[src/rtl/icache_dm_pkg.sv]
// Shared types for the direct-mapped instruction cache.
package icache_dm_pkg;

  typedef logic [31:0] word_t;

  typedef enum logic {
    IDLE = 1'b0,
    FILL = 1'b1
  } icache_state_t;

endpackage

[src/rtl/icache_sat_counter.sv]
// Saturating up-counter with synchronous clear; sticks at all-ones.
module icache_sat_counter #(
  parameter int CNT_W = 16
) (
  input  logic             clk,
  input  logic             clr,
  input  logic             inc,
  output logic [CNT_W-1:0] count
);

  always_ff @(posedge clk) begin
    if (clr) begin
      count <= '0;
    end else if (inc && (count != {CNT_W{1'b1}})) begin
      count <= count + CNT_W'(1);
    end
  end

endmodule

[src/rtl/icache_dm.sv]
// Direct-mapped instruction cache: zero-latency hits, multi-word line fill
// over a wait handshake, whole-cache flush and saturating hit/miss counters.
module icache_dm
  import icache_dm_pkg::*;
#(
  parameter int NSETS = 16,
  parameter int WORDS = 2,
  parameter int CNT_W = 16
) (
  input  logic             CLK,
  input  logic             RST,
  input  logic             imemREN,
  input  logic [31:0]      imemaddr,
  output logic             ihit,
  output logic [31:0]      imemload,
  input  logic             flush,
  output logic             iREN,
  output logic [31:0]      iaddr,
  input  logic             iwait,
  input  logic [31:0]      iload,
  output logic [CNT_W-1:0] hit_count,
  output logic [CNT_W-1:0] miss_count
);

  localparam int OW    = $clog2(WORDS);
  localparam int IW    = $clog2(NSETS);
  localparam int TAG_W = 30 - OW - IW;
  localparam int CW    = (OW == 0) ? 1 : OW;
  localparam int AW    = OW + IW;

  icache_state_t    state, next_state;
  logic [NSETS-1:0] valid;
  logic [TAG_W-1:0] tag_mem [NSETS];
  word_t            data_mem [NSETS*WORDS];
  logic [31:0]      base;
  logic [CW-1:0]    cnt;

  logic [IW-1:0]    req_idx, fill_idx;
  logic [TAG_W-1:0] req_tag, fill_tag;
  logic [AW-1:0]    req_addr, fill_addr;
  logic             hit, last, fill_write, fill_done, miss_start;

  // Index and word offset are contiguous, so they form the flat data-array address.
  assign req_idx   = IW'(imemaddr >> (2 + OW));
  assign req_tag   = TAG_W'(imemaddr >> (2 + OW + IW));
  assign req_addr  = AW'(imemaddr >> 2);
  assign fill_idx  = IW'(base >> (2 + OW));
  assign fill_tag  = TAG_W'(base >> (2 + OW + IW));
  assign fill_addr = AW'(base >> 2) | AW'(cnt);

  assign hit        = imemREN && valid[req_idx] && (tag_mem[req_idx] == req_tag);
  assign last       = (cnt == CW'(WORDS - 1));
  assign fill_write = (state == FILL) && !iwait;
  assign fill_done  = fill_write && last;

  always_ff @(posedge CLK) begin
    if (RST) state <= IDLE;
    else     state <= next_state;
  end

  always_comb begin
    next_state = state;
    ihit       = 1'b0;
    imemload   = '0;
    iREN       = 1'b0;
    iaddr      = '0;
    miss_start = 1'b0;
    case (state)
      IDLE: begin
        if (hit) begin
          ihit     = 1'b1;
          imemload = data_mem[req_addr];
        end else if (imemREN) begin
          miss_start = 1'b1;
          next_state = FILL;
        end
      end
      FILL: begin
        iREN  = 1'b1;
        iaddr = base + 32'({cnt, 2'b00});
        if (flush || fill_done) next_state = IDLE;
      end
      default: next_state = IDLE;
    endcase
  end

  always_ff @(posedge CLK) begin
    if (RST) begin
      valid <= '0;
      cnt   <= '0;
      base  <= '0;
    end else begin
      if (miss_start) begin
        base <= imemaddr & ~32'(WORDS * 4 - 1);
        cnt  <= '0;
      end else if (fill_write && !last) begin
        cnt <= cnt + CW'(1);
      end
      // Flush beats a completing fill: the line must come out invalid.
      if (flush)          valid           <= '0;
      else if (fill_done) valid[fill_idx] <= 1'b1;
    end
  end

  always_ff @(posedge CLK) begin
    if (fill_write && !RST)           data_mem[fill_addr] <= iload;
    if (fill_done && !flush && !RST)  tag_mem[fill_idx]   <= fill_tag;
  end

  icache_sat_counter #(.CNT_W(CNT_W)) u_hit_cnt (
    .clk  (CLK),
    .clr  (RST),
    .inc  (ihit),
    .count(hit_count)
  );

  icache_sat_counter #(.CNT_W(CNT_W)) u_miss_cnt (
    .clk  (CLK),
    .clr  (RST),
    .inc  (miss_start),
    .count(miss_count)
  );

endmodule

[config.mk]
export PLATFORM = asap7
export DESIGN_NAME = icache_dm
export DESIGN_NICKNAME = d
export VERILOG_FILES = /design/src/rtl/icache_dm_pkg.sv /design/src/rtl/icache_sat_counter.sv /design/src/rtl/icache_dm.sv
export SDC_FILE = /design/constraint.sdc
export NUM_CORES = 1
export LEC_CHECK = 0
export BUFFER_PORTS_ARGS = -buffer_cell BUFx2_ASAP7_75t_R
export CORE_MARGIN = 0.5
export CORE_UTILIZATION = 63
export CORNER = BC
export DETAILED_ROUTE_END_ITERATION = 8
export PLACE_DENSITY = 0.83
export SLEW_MARGIN = 10
export SYNTH_ARGS = -nofsm -noshare
export SYNTH_HDL_FRONTEND = slang
export SYNTH_SLANG_ARGS = --single-unit
[constraint.sdc]
# times in ps, capacitances in fF
create_clock -name CLK -period 920 [get_ports CLK]
set_input_delay 184 -clock CLK [delete_from_list [all_inputs] [get_ports CLK]]
set_output_delay 184 -clock CLK [all_outputs]
set_load 1 [all_outputs]
## Yosys cells after proc, flatten, opt, wreduce, memory -nomap -nowiden

Memory sizes are Yosys's and may differ from the RTL's.
Cells that the tools add are included.

- Bitwise operators: 3
- Eq/ne operators: 3
- Add/sub/neg operators: 4
- Reductions and logical operators: 18
- Mux-type cells: 19
- $lt $le $gt $ge: 3

Operators with widths:

| operator | number |
|---|---|
| $mux W32 | 3 |
| $add A16 B1 Y16 const B | 2 |
| $add A32 B3 Y32 | 1 |
| $ne A16 B16 Y1 const B | 2 |
| $eq A25 B25 Y1 | 1 |
| $or A16 B16 Y16 | 1 |
| $mux W1 | 13 |
| $logic_and A1 B1 Y1 | 11 |
| $lt A4 B5 Y1 const B | 2 |
| $or A5 B1 Y5 | 1 |
| $bmux W1 S4 | 1 |
| $demux W1 S4 | 1 |
| $ge A4 B1 Y1 const B | 1 |
| $logic_not A1 Y1 | 4 |
| $reduce_or A2 Y1 | 2 |
| $pmux W1 S2 | 1 |
| $add A1 B1 Y1 const B | 1 |
| $logic_or A1 B1 Y1 | 1 |
| $not A1 Y1 | 1 |

- Memories: 2
- Output and inout port bits: 98
- Bits of input ports: 69
- Flip-flop bits (word level): 79
- RAM bits: 1424

Memory list:

| name | depth | width | read ports | clocked after Yosys merged registers in | write ports | RTL line | source |
|---|---|---|---|---|---|---|---|
| data_mem | 32 | 32 | 1 | 0 | 1 | icache_dm.sv:34 | `word_t data_mem [NSETS*WORDS];` |
| tag_mem | 16 | 25 | 1 | 0 | 1 | icache_dm.sv:33 | `logic [TAG_W-1:0] tag_mem [NSETS];` |

## Depth between registers and ports, before layout

Gate-level depths: netlist of run 1.

- Word-level depth: 7
- Gate-level depth with buffers: 15
- Gate-level depth less buffers: 10

## Modules after synthesis

Synthesis of run 1 repeated with hierarchy kept, for this count alone.

- Cells, all modules: 8284
- Area, all modules: 1032.672 um^2

Modules (own cells, without submodules):

| module | cells each | sequential area each (um^2) | area an instance (um^2) | instances |
|---|---|---|---|---|
| icache_dm | 8094 | 428.944 | 1007.099 | 1 |
| icache_sat_counter | 95 | 4.666 | 12.787 | 2 |

## Worst setup path after synthesis of run 1

OpenSTA, ideal clock, no wires.

- Kind: input-to-output
- Start: input imemaddr[4]
- End: output imemload[0]
- Setup slack: 273.5 ps
- Stages on the path: 14
- Buffers on the path: 5
- Arrival: 462.5 ps
- Required time: 736.0 ps
- Cell sequence: BUFx6f INVx3 AND2x2 BUFx2 BUFx3 AO21x1 AOI211x1 AO21x1 XNOR2x2 AND5x1 AND4x1 BUFx2 BUFx2 AND3x1

- Longest elaborated chain between the ends: 6

Ends and longest elaborated chain:

| element | RTL line | source |
|---|---|---|
| start: declaration | icache_dm.sv:13 | `input logic [31:0] imemaddr,` |
| branches (longest 4 deep; another with $mem_v2 Z16 W25) | n/a |  |
| $mux W32 * | icache_dm.sv:70 | `if (hit) begin` |
| $mux W32 * | icache_dm.sv:68 | `case (state)` |
| end: declaration | icache_dm.sv:15 | `output logic [31:0] imemload,` |

Mark *: on every way between the ends. The select of a mux whose other input is x is not followed.

## Worst setup path in the final report of run 1

- Start: input imemaddr[4]
- End: output imemload[13]

The elaborated chain is that of the path after synthesis.

==> Flow_metrics.wiki, run 1 <==
{| class="wikitable"
! Metric !! Value
|-
| Post-cts resize count || 0
|-
| Htree depth || 3
|-
| GRT busiest layer || M2
|-
| Total power consumption of the routed design || 5400 uW
|-
| M2 track demand over resource in global routing || 0.394
|-
| Endpoint class of the critical path || primary output
|-
| Standby leakage power || ~0.67 uW
|-
| Count of hold-fix buffers inserted at cts || 0
|-
| Number of I/O pins || 167
|-
| Biggest area contributors in the synthesized netlist || DFFHQNx1 42%, AO21x1 12%, NOR2x1 9.2%
|-
| Routed wire per std cell || a little under 3 um
|-
| Total inserted antenna cells || 0
|-
| Aggregate global-route resource usage || 0.164
|-
| GR M3 Demand/Resource || 0.338
|-
| Final setup skew || ~9.9 ps
|-
| Netlist area before placement || 1040 um^2
|-
| Total count of hold-check failures in the final report || 0
|-
| Time the worst path needs with I/O delays and setup || between 800 and 900 ps
|-
| CTS Sinks || between 1.5k and 2k
|-
| Clock buffers created by TritonCTS || 75
|-
| Core area || 1640 um^2
|-
| Transition time at the pin with the least slew margin || 308 ps
|-
| Number of buffers inserted to repair setup after CTS || 0
|-
| Max-cap violation count || 0
|-
| Post-layout nets || 7921
|-
| Combinational family with the most area after synthesis || compound AO/OA/AOI/OAI gates
|-
| Clock root buffer || BUFx8
|-
| Row Count || 150
|-
| Seq/Total Area, Yosys || 0.423
|-
| Maximum fanout along the worst path || 55
|-
| Synth Register Bits || 1503
|-
| Fraction of registers with async set/reset || 0
|-
| Maximum operating frequency || ~1100 MHz
|-
| Fraction of the cycle the final worst path needs || 0.974
|-
| Sum of overflow across all layers after global routing || 0
|-
| Ordered cell list for the critical path || BUFx4, INVx4, AND2x2, OA211x2, OR4x1, AO33x2, NOR2x1, AND4x1, AND4x2, BUFx3, AND3x1, BUFx2
|-
| Final wirelength || 24.2 mm
|-
| Area enclosed by the die boundary || 1730 um^2
|-
| Vias in the first global route || 63.1k
|-
| Pin count of the biggest net entering global routing || 144
|-
| Router iterations before antenna repair || 5
|-
| Number of design-rule violations left by the first detailed-router iteration || 2265
|-
| Filler Cell Count || around 8k
|-
| Top cell type by total area after synthesis || DFFHQNx1
|-
| Die extent in x || 41.6 um
|-
| Finished Layout Cells || 8283
|-
| Post-Route Hold Slack || 34.7 ps
|-
| First-pass GRT wire length || 35.6 mm
|-
| DRT antenna net count || 0
|-
| Status || completed
|-
| Total negative slack for setup checks || 0 ps
|-
| Vias || just over 70k
|-
| Maximum clock path buffer count || 3
|-
| Post-place setup slack || 64.9 ps
|-
| PD cells || ~5200 nW/um^2
|-
| Stage delay of the slowest cell on the critical path || 70 ps
|-
| Crit path DAT || 712 ps
|-
| Area share of fa/ha/maj cells after synthesis || 0
|-
| Final GP Congestion || just under 0.6
|-
| Unique cell type count in the Yosys netlist || 40
|-
| Clock tree from TritonCTS || built
|-
| Worst setup path class || input port to primary output
|-
| Total DRC errors in the routed layout || 0
|-
| Drt via density || a little under 9
|-
| Unrepaired setup endpoints after global routing || false
|-
| Insertion delay to the later sink of the worst-skew pair || 83 ps
|-
| Final worst setup slack || 23.7 ps
|-
| Area growth syn-to-layout || 0.426%
|-
| Slowest cell on the critical path || AND2x2
|-
| Portion of synthesized cell area occupied by the leading cell type || 0.423
|-
| Relative max-transition margin || 0.0371
|-
| Pins over their slew limit || 0
|-
| CTS clk-pin slew, worst paths || 14 ps
|-
| Final setup violation count || 0
|-
| Critical path launch point type || input port
|-
| Per-instance average area after synthesis || about 0.12 um^2
|-
| Number of placed instances with taps included || 8151
|-
| Die span in y || 41.6 um
|-
| Fraction of final layout cells sized beyond drive strength 1 || 0.184
|-
| Placed wire-length estimate after detailed placement || 13.4 mm
|-
| M4 Usage GRT || 0.0409
|-
| Most used flip-flop cell after synthesis || DFFHQNx1
|-
| Simple logic cell fraction of the synthesized area || 0.230
|-
| XOR/XNOR Fraction of Synth Area || 0.00217
|-
| Port-buffer cells || 162
|-
| Compound-Gate Fraction of Synth Area || 0.257
|-
| CP required || 736 ps
|-
| Post-synthesis instance total || ~8.3k
|-
| Worst IR Drop VDD || 0.00286 V
|-
| Path type of the worst min-delay path || flip-flop to flip-flop
|-
| Warnings, synthesis || 1
|-
| Initial Utilization || 0.632
|}
==> placed cells by master (no fill, tap or decap), types with 168 or more instances in the layout <==
cell type  instances
OR3x1            252
INVx1            657
AOI21x1          392
AND2x2           268
AND3x1           421
DFFHQNx1        1503
BUFx2            168
NOR2x1          1068
AO21x1          1403
OA211x2          636
NAND2x1          582
==> cells by family after synthesis <==
logic type	after synthesis
flip-flops	1503
AO/OA/AOI/OAI	2625
AND/OR/NAND/NOR	2709
other	1
buffers and inverters	1486
XOR/XNOR	14
==> cell type report <==
cell class	count	area, um^2	share of cell area
clock buffers	115	30.0	0.0288
multi-input cells	5348	509	0.489
inverters	662	29.1	0.0280
well taps	376	11.0	0.0105
repair buffers	260	21.8	0.0210
tie cells	2	0.0875	0.0000840
flip-flops and latches	1503	438	0.421
clock inverters	17	1.75	0.00168
==> sequential cells by signal, summed over array words and instances (netlist names) <==
register and flops:
tag_mem 400, valid 16, u_hit_cnt.count 16, u_miss_cnt.count 16, cnt 1, base 29
data_mem 1024, state 1
==> stage by stage <==
| step | cell area, um^2 | utilization |
|---|---|---|
| 6_report | 1040 | 0.635 |
| 3_3_place_gp | 1010 | 0.615 |
| 3_5_place_dp | 1010 | 0.615 |
| 2_1_floorplan | 1040 | - |
| 5_1_grt | 1040 | 0.635 |
| 4_1_cts | 1040 | 0.635 |
==> critical path, delay by kind of cell <==
| kind | cells | cell delay (ps) |
|---|---|---|
| simple gates | 6 | 217 |
| buf+inv | 4 | 133 |
| compound gates | 2 | 85 |
==> path summary, 6_finish.rpt <==
kind	slack, ps	startpoint	endpoint	cells after the start
hold / removal	35	valid[2]	valid[2]	1
setup reg to reg	441	state	tag_mem[14][16]	7
hold reg to reg	35	valid[2]	valid[2]	1
setup / recovery	24	imemaddr[4]	imemload[13]	12
==> cells in the mapped netlist (all sizes together), types with 67 or more instances <==
cell type,count
AND3,433
AOI21,392
OA211,636
BUF,824
OR3,252
AO21,1403
NOR2,1085
INV,662
DFFHQN,1503
NAND2,582
AND2,268
OAI21,67
==> power by group <==
group / leakage (uW) / switching [uW] / internal, uW
Sequential: 0.203 / 148 / 2720
Clock: 0.0307 / 873 / 918
Combinational: 0.437 / 341 / 397
Total: 0.670 / 1360 / 4040
==> routing by layer <==
metal	vias up	wire length, um	part of all wire
M4	452	4010	0.17
M5	4	533	0.022
M7	-	7	0.00029
M3	5954	11700	0.48
M2	39100	7910	0.33
M6	2	5	0.00021
M1	26800	-	-
No activity file was read; power rests on OpenSTA's default activity.
==> run 2, diff against run 1 <==
--- a/config.mk
+++ b/config.mk
@@ -11,6 +11,7 @@
 export CORNER = BC
 export DETAILED_ROUTE_END_ITERATION = 8
 export PLACE_DENSITY = 0.83
+export REMOVE_ABC_BUFFERS = 1
 export SLEW_MARGIN = 10
 export SYNTH_ARGS = -nofsm -noshare
 export SYNTH_HDL_FRONTEND = slang
==> Flow_metrics.wiki, run 2 (synthesis results as in run 1) <==
{| class="wikitable"
! Metric !! Value
|-
| Status || completed
|-
| Clock root buffer || BUFx8
|-
| Vias || 72.0k (-0.43%)
|-
| Commonest non-fill, non-tap cells in the layout || 1503 x DFFHQNx1, 1403 x AO21x1, 1068 x NOR2x1
|-
| Sum of overflow across all layers after global routing || 0 (unchanged)
|-
| Max-cap violation count || 0 (unchanged)
|-
| Finished Layout Cells || 8293 (+0.12%)
|-
| Wire length on M3 || 11.8 mm (+0.97%)
|-
| Register containing the most flip-flops in the final layout || data_mem
|-
| Placed wire-length estimate after detailed placement || 13.1 mm (-2.5%)
|-
| Area enclosed by the die boundary || 1730 um^2 (unchanged)
|-
| Area growth syn-to-layout || 0.536%
|-
| Maximum clock path buffer count || 3 (unchanged)
|-
| Post-cts resize count || 0 (unchanged)
|-
| Crit path DAT || 683 ps (-29 ps)
|-
| Pins over their slew limit || 0 (unchanged)
|-
| Number of I/O pins || 167 (unchanged)
|-
| Vias in the first global route || 63.0k (-0.18%)
|-
| CTS Sinks || 1503 (unchanged)
|-
| Port-buffer cells || 162 (unchanged)
|-
| Detailed-routing wirelength on M2 || 7.88 mm (-0.32%)
|-
| Standby leakage power || 0.671 uW (+0.12%)
|-
| Endpoint class of the critical path || primary output
|-
| Worst setup path class || input port to primary output
|-
| Row Count || 150 (unchanged)
|-
| Post-place setup slack || 84.5 ps (+19.5 ps)
|-
| Final GP Congestion || 0.579 (+0.29%)
|-
| Path type of the worst min-delay path || flip-flop to flip-flop
|-
| Maximum fanout along the worst path || 81 (+47%)
|-
| Total count of hold-check failures in the final report || 0 (unchanged)
|-
| Pin count of the biggest net entering global routing || 144 (unchanged)
|-
| Number of buffers inserted to repair setup after CTS || 0 (unchanged)
|-
| Final worst setup slack || 53.1 ps (+29.4 ps)
|-
| Number of placed instances with taps included || 8158 (+0.086%)
|-
| Drt via density || 8.69 (-0.55%)
|-
| Core area || 1640 um^2 (unchanged)
|-
| Leading cell type in the layout, fill and taps excluded || DFFHQNx1
|-
| Fraction of the cycle the final worst path needs || 0.942 (-0.0320)
|-
| Total power consumption of the routed design || 5390 uW (-0.15%)
|-
| Transition time at the pin with the least slew margin || 287 ps (-21.1 ps)
|-
| Aggregate global-route resource usage || 0.162 (-0.00219)
|-
| Total inserted antenna cells || 0 (unchanged)
|-
| Number of design-rule violations left by the first detailed-router iteration || 2152 (-5.0%)
|-
| M4 wire len || 3.62 mm (-9.8%)
|-
| Total DRC errors in the routed layout || 0 (unchanged)
|-
| Share of the core filled with cells in the final layout || 0.635 (+0.000693)
|-
| Final setup violation count || 0 (unchanged)
|-
| Critical path launch point type || input port
|-
| Die span in y || 41.6 um (unchanged)
|-
| DRT antenna net count || 0 (unchanged)
|-
| First-pass GRT wire length || 35.2 mm (-0.92%)
|-
| Routed wire per std cell || 2.87 um (-1.5%)
|-
| Count of hold-fix buffers inserted at cts || 0 (unchanged)
|-
| Number of flip-flops in the largest register || 1024 (unchanged)
|-
| Unrepaired setup endpoints after global routing || false
|-
| Post-layout nets || 7929 (+0.10%)
|-
| Time the worst path needs with I/O delays and setup || 867 ps (-29.4 ps)
|-
| Final wirelength || 23.8 mm (-1.3%)
|-
| Worst IR Drop VDD || 0.00229 V (-20%)
|-
| Router iterations before antenna repair || 4 (-1)
|-
| Die extent in x || 41.6 um (unchanged)
|-
| Fraction of final layout cells sized beyond drive strength 1 || 0.185 (+0.00103)
|-
| Total negative slack for setup checks || 0 ps (unchanged)
|-
| Initial Utilization || 0.632 (unchanged)
|-
| Clock buffers created by TritonCTS || 76 (+1.3%)
|-
| Largest registers || data_mem (1024), tag_mem (400), base (29)
|-
| Htree depth || 3 (unchanged)
|-
| Clock tree from TritonCTS || built
|-
| Final setup skew || 13.0 ps (+3.12 ps)
|-
| CP required || 736 ps (about the same)
|-
| Insertion delay to the later sink of the worst-skew pair || 88 ps (+5 ps)
|-
| Maximum operating frequency || 1150 MHz (+3.4%)
|-
| CTS clk-pin slew, worst paths || 15 ps (about the same)
|-
| Relative max-transition margin || 0.103 (+0.0659)
|-
| PD cells || 5170 nW/um^2 (-0.26%)
|}
run 2: cell types whose count changed in the layout (fill, tap and decap cells not counted), sizes merged:
| cell | before | now |
|---|---|---|
| INV | 678 | 680 |
| BUF | 375 | 381 |
| CKINVDC | 1 | 3 |
run 2: final timing paths:
path	from	endpoint	slack [ps]	cells past startpoint
min	valid[2]	valid[2]	35	1
max	imemaddr[4]	imemload[17]	53	13
min reg2reg	valid[2]	valid[2]	35	1
max reg2reg	tag_mem[2][5]	base[16]	474	11
run 2: metal layers:
metal,GRT usage,part of all wire
M2,0.387,0.33
M5,0.0232,0.022
M7,0,0
M3,0.344,0.50
M4,0.0314,0.15
M6,0,0.00025
run 2: final cells by class:
type                    count  area, um^2
well taps                 376        11.0
repair buffers            267        22.7
flip-flops and latches   1503         438
multi-input cells        5348         509
clock inverters            21        2.74
clock buffers             114        29.3
fillers                  7960         598
inverters                 662        29.1
tie cells                   2      0.0875
run 2: worst max-delay path: stages:
cell and delay, ps:
BUFx4 22, INVx4 45, BUFx6f 52, AO21x1 29
AO22x1 21, OR3x1 28, AO32x1 32, NOR3x1 10
AND4x1 29, AND4x2 55, BUFx6f 30, AND3x1 33
BUFx2 18
run 2: through the flow:
step	instance area [um^2]	hold WS (ps)
floorplan	975	33.2
global placement	1010	34.1
detailed placement	1010	34.3
CTS	1040	34.6
global route	1040	35.7
finish	1040	34.5
run 2: power breakdown:
group | switching, uW | internal [uW] | leakage (uW)
Clock | 887 | 900 | 0.0304
Combinational | 337 | 396 | 0.438
Sequential | 149 | 2720 | 0.203
Total | 1370 | 4020 | 0.671
==> run 3, diff against run 2 <==
--- a/config.mk
+++ b/config.mk
@@ -10,6 +10,7 @@
 export CORE_UTILIZATION = 63
 export CORNER = BC
 export DETAILED_ROUTE_END_ITERATION = 8
+export GPL_TIMING_DRIVEN = 0
 export PLACE_DENSITY = 0.83
 export REMOVE_ABC_BUFFERS = 1
 export SLEW_MARGIN = 10
==> Flow_metrics.wiki, run 3 (synthesis results as in run 1) <==
{| class="wikitable"
! Metric !! Value
|-
| Status || complete, but fails checks
|-
| Violations in the final reports || max-slew violations, negative setup slack
|-
| Finished Layout Cells || 8331 (+0.46%)
|-
| Sink of the worst hold path || valid[0]
|-
| Initial Utilization || 0.632 (unchanged)
|-
| Path type of the worst min-delay path || flip-flop to flip-flop
|-
| Number of cells on the worst reg-to-reg path || 10 (-1)
|-
| Routed wire per std cell || 2.90 um (+0.72%)
|-
| Flop-to-flop setup slack || 374 ps (-100 ps)
|-
| Fraction of final layout cells sized beyond drive strength 1 || 0.190 (+0.00502)
|-
| Maximum operating frequency || 1050 MHz (-9.2%)
|-
| Area enclosed by the die boundary || 1730 um^2 (unchanged)
|-
| Port-buffer cells || 162 (unchanged)
|-
| Fraction of the cycle the final worst path needs || 1.04 (+0.0952)
|-
| Aggregate global-route resource usage || 0.162 (+0.000223)
|-
| Number of flip-flops in the largest register || 1024 (unchanged)
|-
| Clock buffers created by TritonCTS || 74 (-2.6%)
|-
| Final setup violation count || 5 (+5)
|-
| Standby leakage power || 0.722 uW (+7.6%)
|-
| Die span in y || 41.6 um (unchanged)
|-
| Top layer used by detailed routing || M6
|-
| Worst setup path class || input port to primary output
|-
| Post-Route Hold Slack || 34.3 ps (-0.185 ps)
|-
| Router iterations before antenna repair || 7 (+3)
|-
| Critical path launch point type || input port
|-
| Start point of the worst hold path || valid[0]
|-
| Detailed-routing wirelength on M2 || 7.76 mm (-1.5%)
|-
| Number of stages on the worst hold path || 1 (unchanged)
|-
| Worst IR Drop VDD || 0.00226 V (-1.3%)
|-
| Total inserted antenna cells || 0 (unchanged)
|-
| Placed wire-length estimate after detailed placement || 14.2 mm (+8.5%)
|-
| Wire length on M3 || 11.9 mm (+1.2%)
|-
| Max-cap violation count || 0 (unchanged)
|-
| Number of design-rule violations left by the first detailed-router iteration || 2021 (-6.1%)
|-
| Vias in the first global route || 63.8k (+1.2%)
|-
| Flip-flop and latch area || 438 um^2 (about the same)
|-
| Clock tree from TritonCTS || built
|-
| Final worst setup slack || -34.5 ps (-87.6 ps)
|-
| Count of hold-fix buffers inserted at cts || 0 (unchanged)
|-
| M4 wire len || 3.86 mm (+6.7%)
|-
| Insertion delay to the later sink of the worst-skew pair || 86 ps (-3 ps)
|-
| Final setup skew || 10.3 ps (-2.71 ps)
|-
| Launching point of the worst reg2reg path || tag_mem[3][12]
|-
| Core area || 1640 um^2 (unchanged)
|-
| Commonest non-fill, non-tap cells in the layout || 1502 x DFFHQNx1, 1403 x AO21x1, 1067 x NOR2x1
|-
| Maximum fanout along the worst path || 120 (+48%)
|-
| Area taken by multi-input logic gates || 510 um^2 (+0.26%)
|-
| Post-place setup slack || -67.3 ps (-152 ps)
|-
| CTS clk-pin slew, worst paths || 17 ps (+2 ps)
|-
| Sum of overflow across all layers after global routing || 0 (unchanged)
|-
| Filler Cell Count || 7621 (-4.3%)
|-
| Clock root buffer || BUFx8
|-
| Leading cell type in the layout, fill and taps excluded || DFFHQNx1
|-
| Vias || 72.1k (+0.14%)
|-
| Total DRC errors in the routed layout || 0 (unchanged)
|-
| Largest registers || data_mem (1024), tag_mem (400), base (29)
|-
| Die extent in x || 41.6 um (unchanged)
|-
| Final wirelength || 24.1 mm (+1.2%)
|-
| Row Count || 150 (unchanged)
|-
| CP required || 736 ps (about the same)
|-
| Pin count of the biggest net entering global routing || 139 (-3.5%)
|-
| Critical R2R Capture || base[14]
|-
| Crit path DAT || 770 ps (+88 ps)
|-
| Number of placed instances with taps included || 8166 (+0.098%)
|-
| Drt via density || 8.66 (-0.32%)
|-
| Register containing the most flip-flops in the final layout || data_mem
|-
| Total count of hold-check failures in the final report || 0 (unchanged)
|-
| Number of I/O pins || 167 (unchanged)
|-
| Pins over their slew limit || 54 (+54)
|-
| Htree depth || 3 (unchanged)
|-
| PD cells || 5120 nW/um^2 (-0.94%)
|-
| Post-layout nets || 7963 (+0.43%)
|-
| Endpoint class of the critical path || primary output
|-
| First-pass GRT wire length || 35.3 mm (+0.35%)
|-
| CTS Sinks || 1503 (unchanged)
|-
| DRT antenna net count || 0 (unchanged)
|-
| Area growth syn-to-layout || 3.91%
|-
| Relative max-transition margin || -0.0361 (-0.139)
|-
| Transition time at the pin with the least slew margin || 332 ps (+44.5 ps)
|-
| Final GP Congestion || 0.547 (-5.6%)
|-
| Maximum clock path buffer count || 3 (unchanged)
|-
| Time the worst path needs with I/O delays and setup || 954 ps (+87.6 ps)
|}
-- run 3: worst max path at each step --
stage,start,end
after floorplan,flush,tag_mem[12][23]
after global placement,imemaddr[3],imemload[14]
after detailed placement,imemaddr[3],imemload[3]
after CTS,imemaddr[3],imemload[3]
after global routing,imemaddr[3],imemload[14]
final,imemaddr[2],imemload[2]
-- run 3: final cells by class --
type,count,share of cell area
tap,376,0.0102
tie,2,0.0000812
clock buffer,116,0.0297
clock inverter,21,0.00244
timing repair inverter,2,0.000217
inverter,662,0.0277
multi-input combinational,5349,0.474
timing repair buffer,300,0.0491
sequential,1503,0.407
-- run 3: routing by layer --
layer,GRT usage,up-vias
M7,0,-
M6,0,0
M5,0.0254,2
M4,0.0354,469
M3,0.342,5744
M2,0.385,39000
M1,-,26900
-- run 3: power breakdown --
group / switching [uW] / internal, uW
registers: 150 / 2720
clock network: 892 / 1000
logic: 343 / 414
total: 1380 / 4130
-- run 3: stage by stage --
stage | power [uW] | instance area, um^2 | TNS (ps) | utilization
3_3_place_gp | 3890 | 998 | -299315 | 0.608
2_1_floorplan | 3520 | 975 | -28838 | -
5_1_grt | 5610 | 1080 | -3.75 | 0.657
3_5_place_dp | 3690 | 1040 | -3728 | 0.632
6_report | 5520 | 1080 | -120 | 0.657
4_1_cts | 5500 | 1070 | 0 | 0.654
-- run 3: timing repair --
| action | 4_1_cts | 5_1_grt |
|---|---|---|
| gates cloned | 3 | 9 |
| pin swaps | 3 | 3 |
| resized for setup | 6 | 14 |
| setup buffers | 1 | 11 |
| setup endpoints to repair | 33 | 56 |
-- run 3: critical path, stage by stage --
cell and delay (ps):
BUFx8 25, BUFx16f 37, BUFx16f 30, BUFx24 48
BUFx24 50, OA211x2 70, OR3x1 21, OA211x2 26
OR3x1 22, AND3x1 19, BUFx2 18
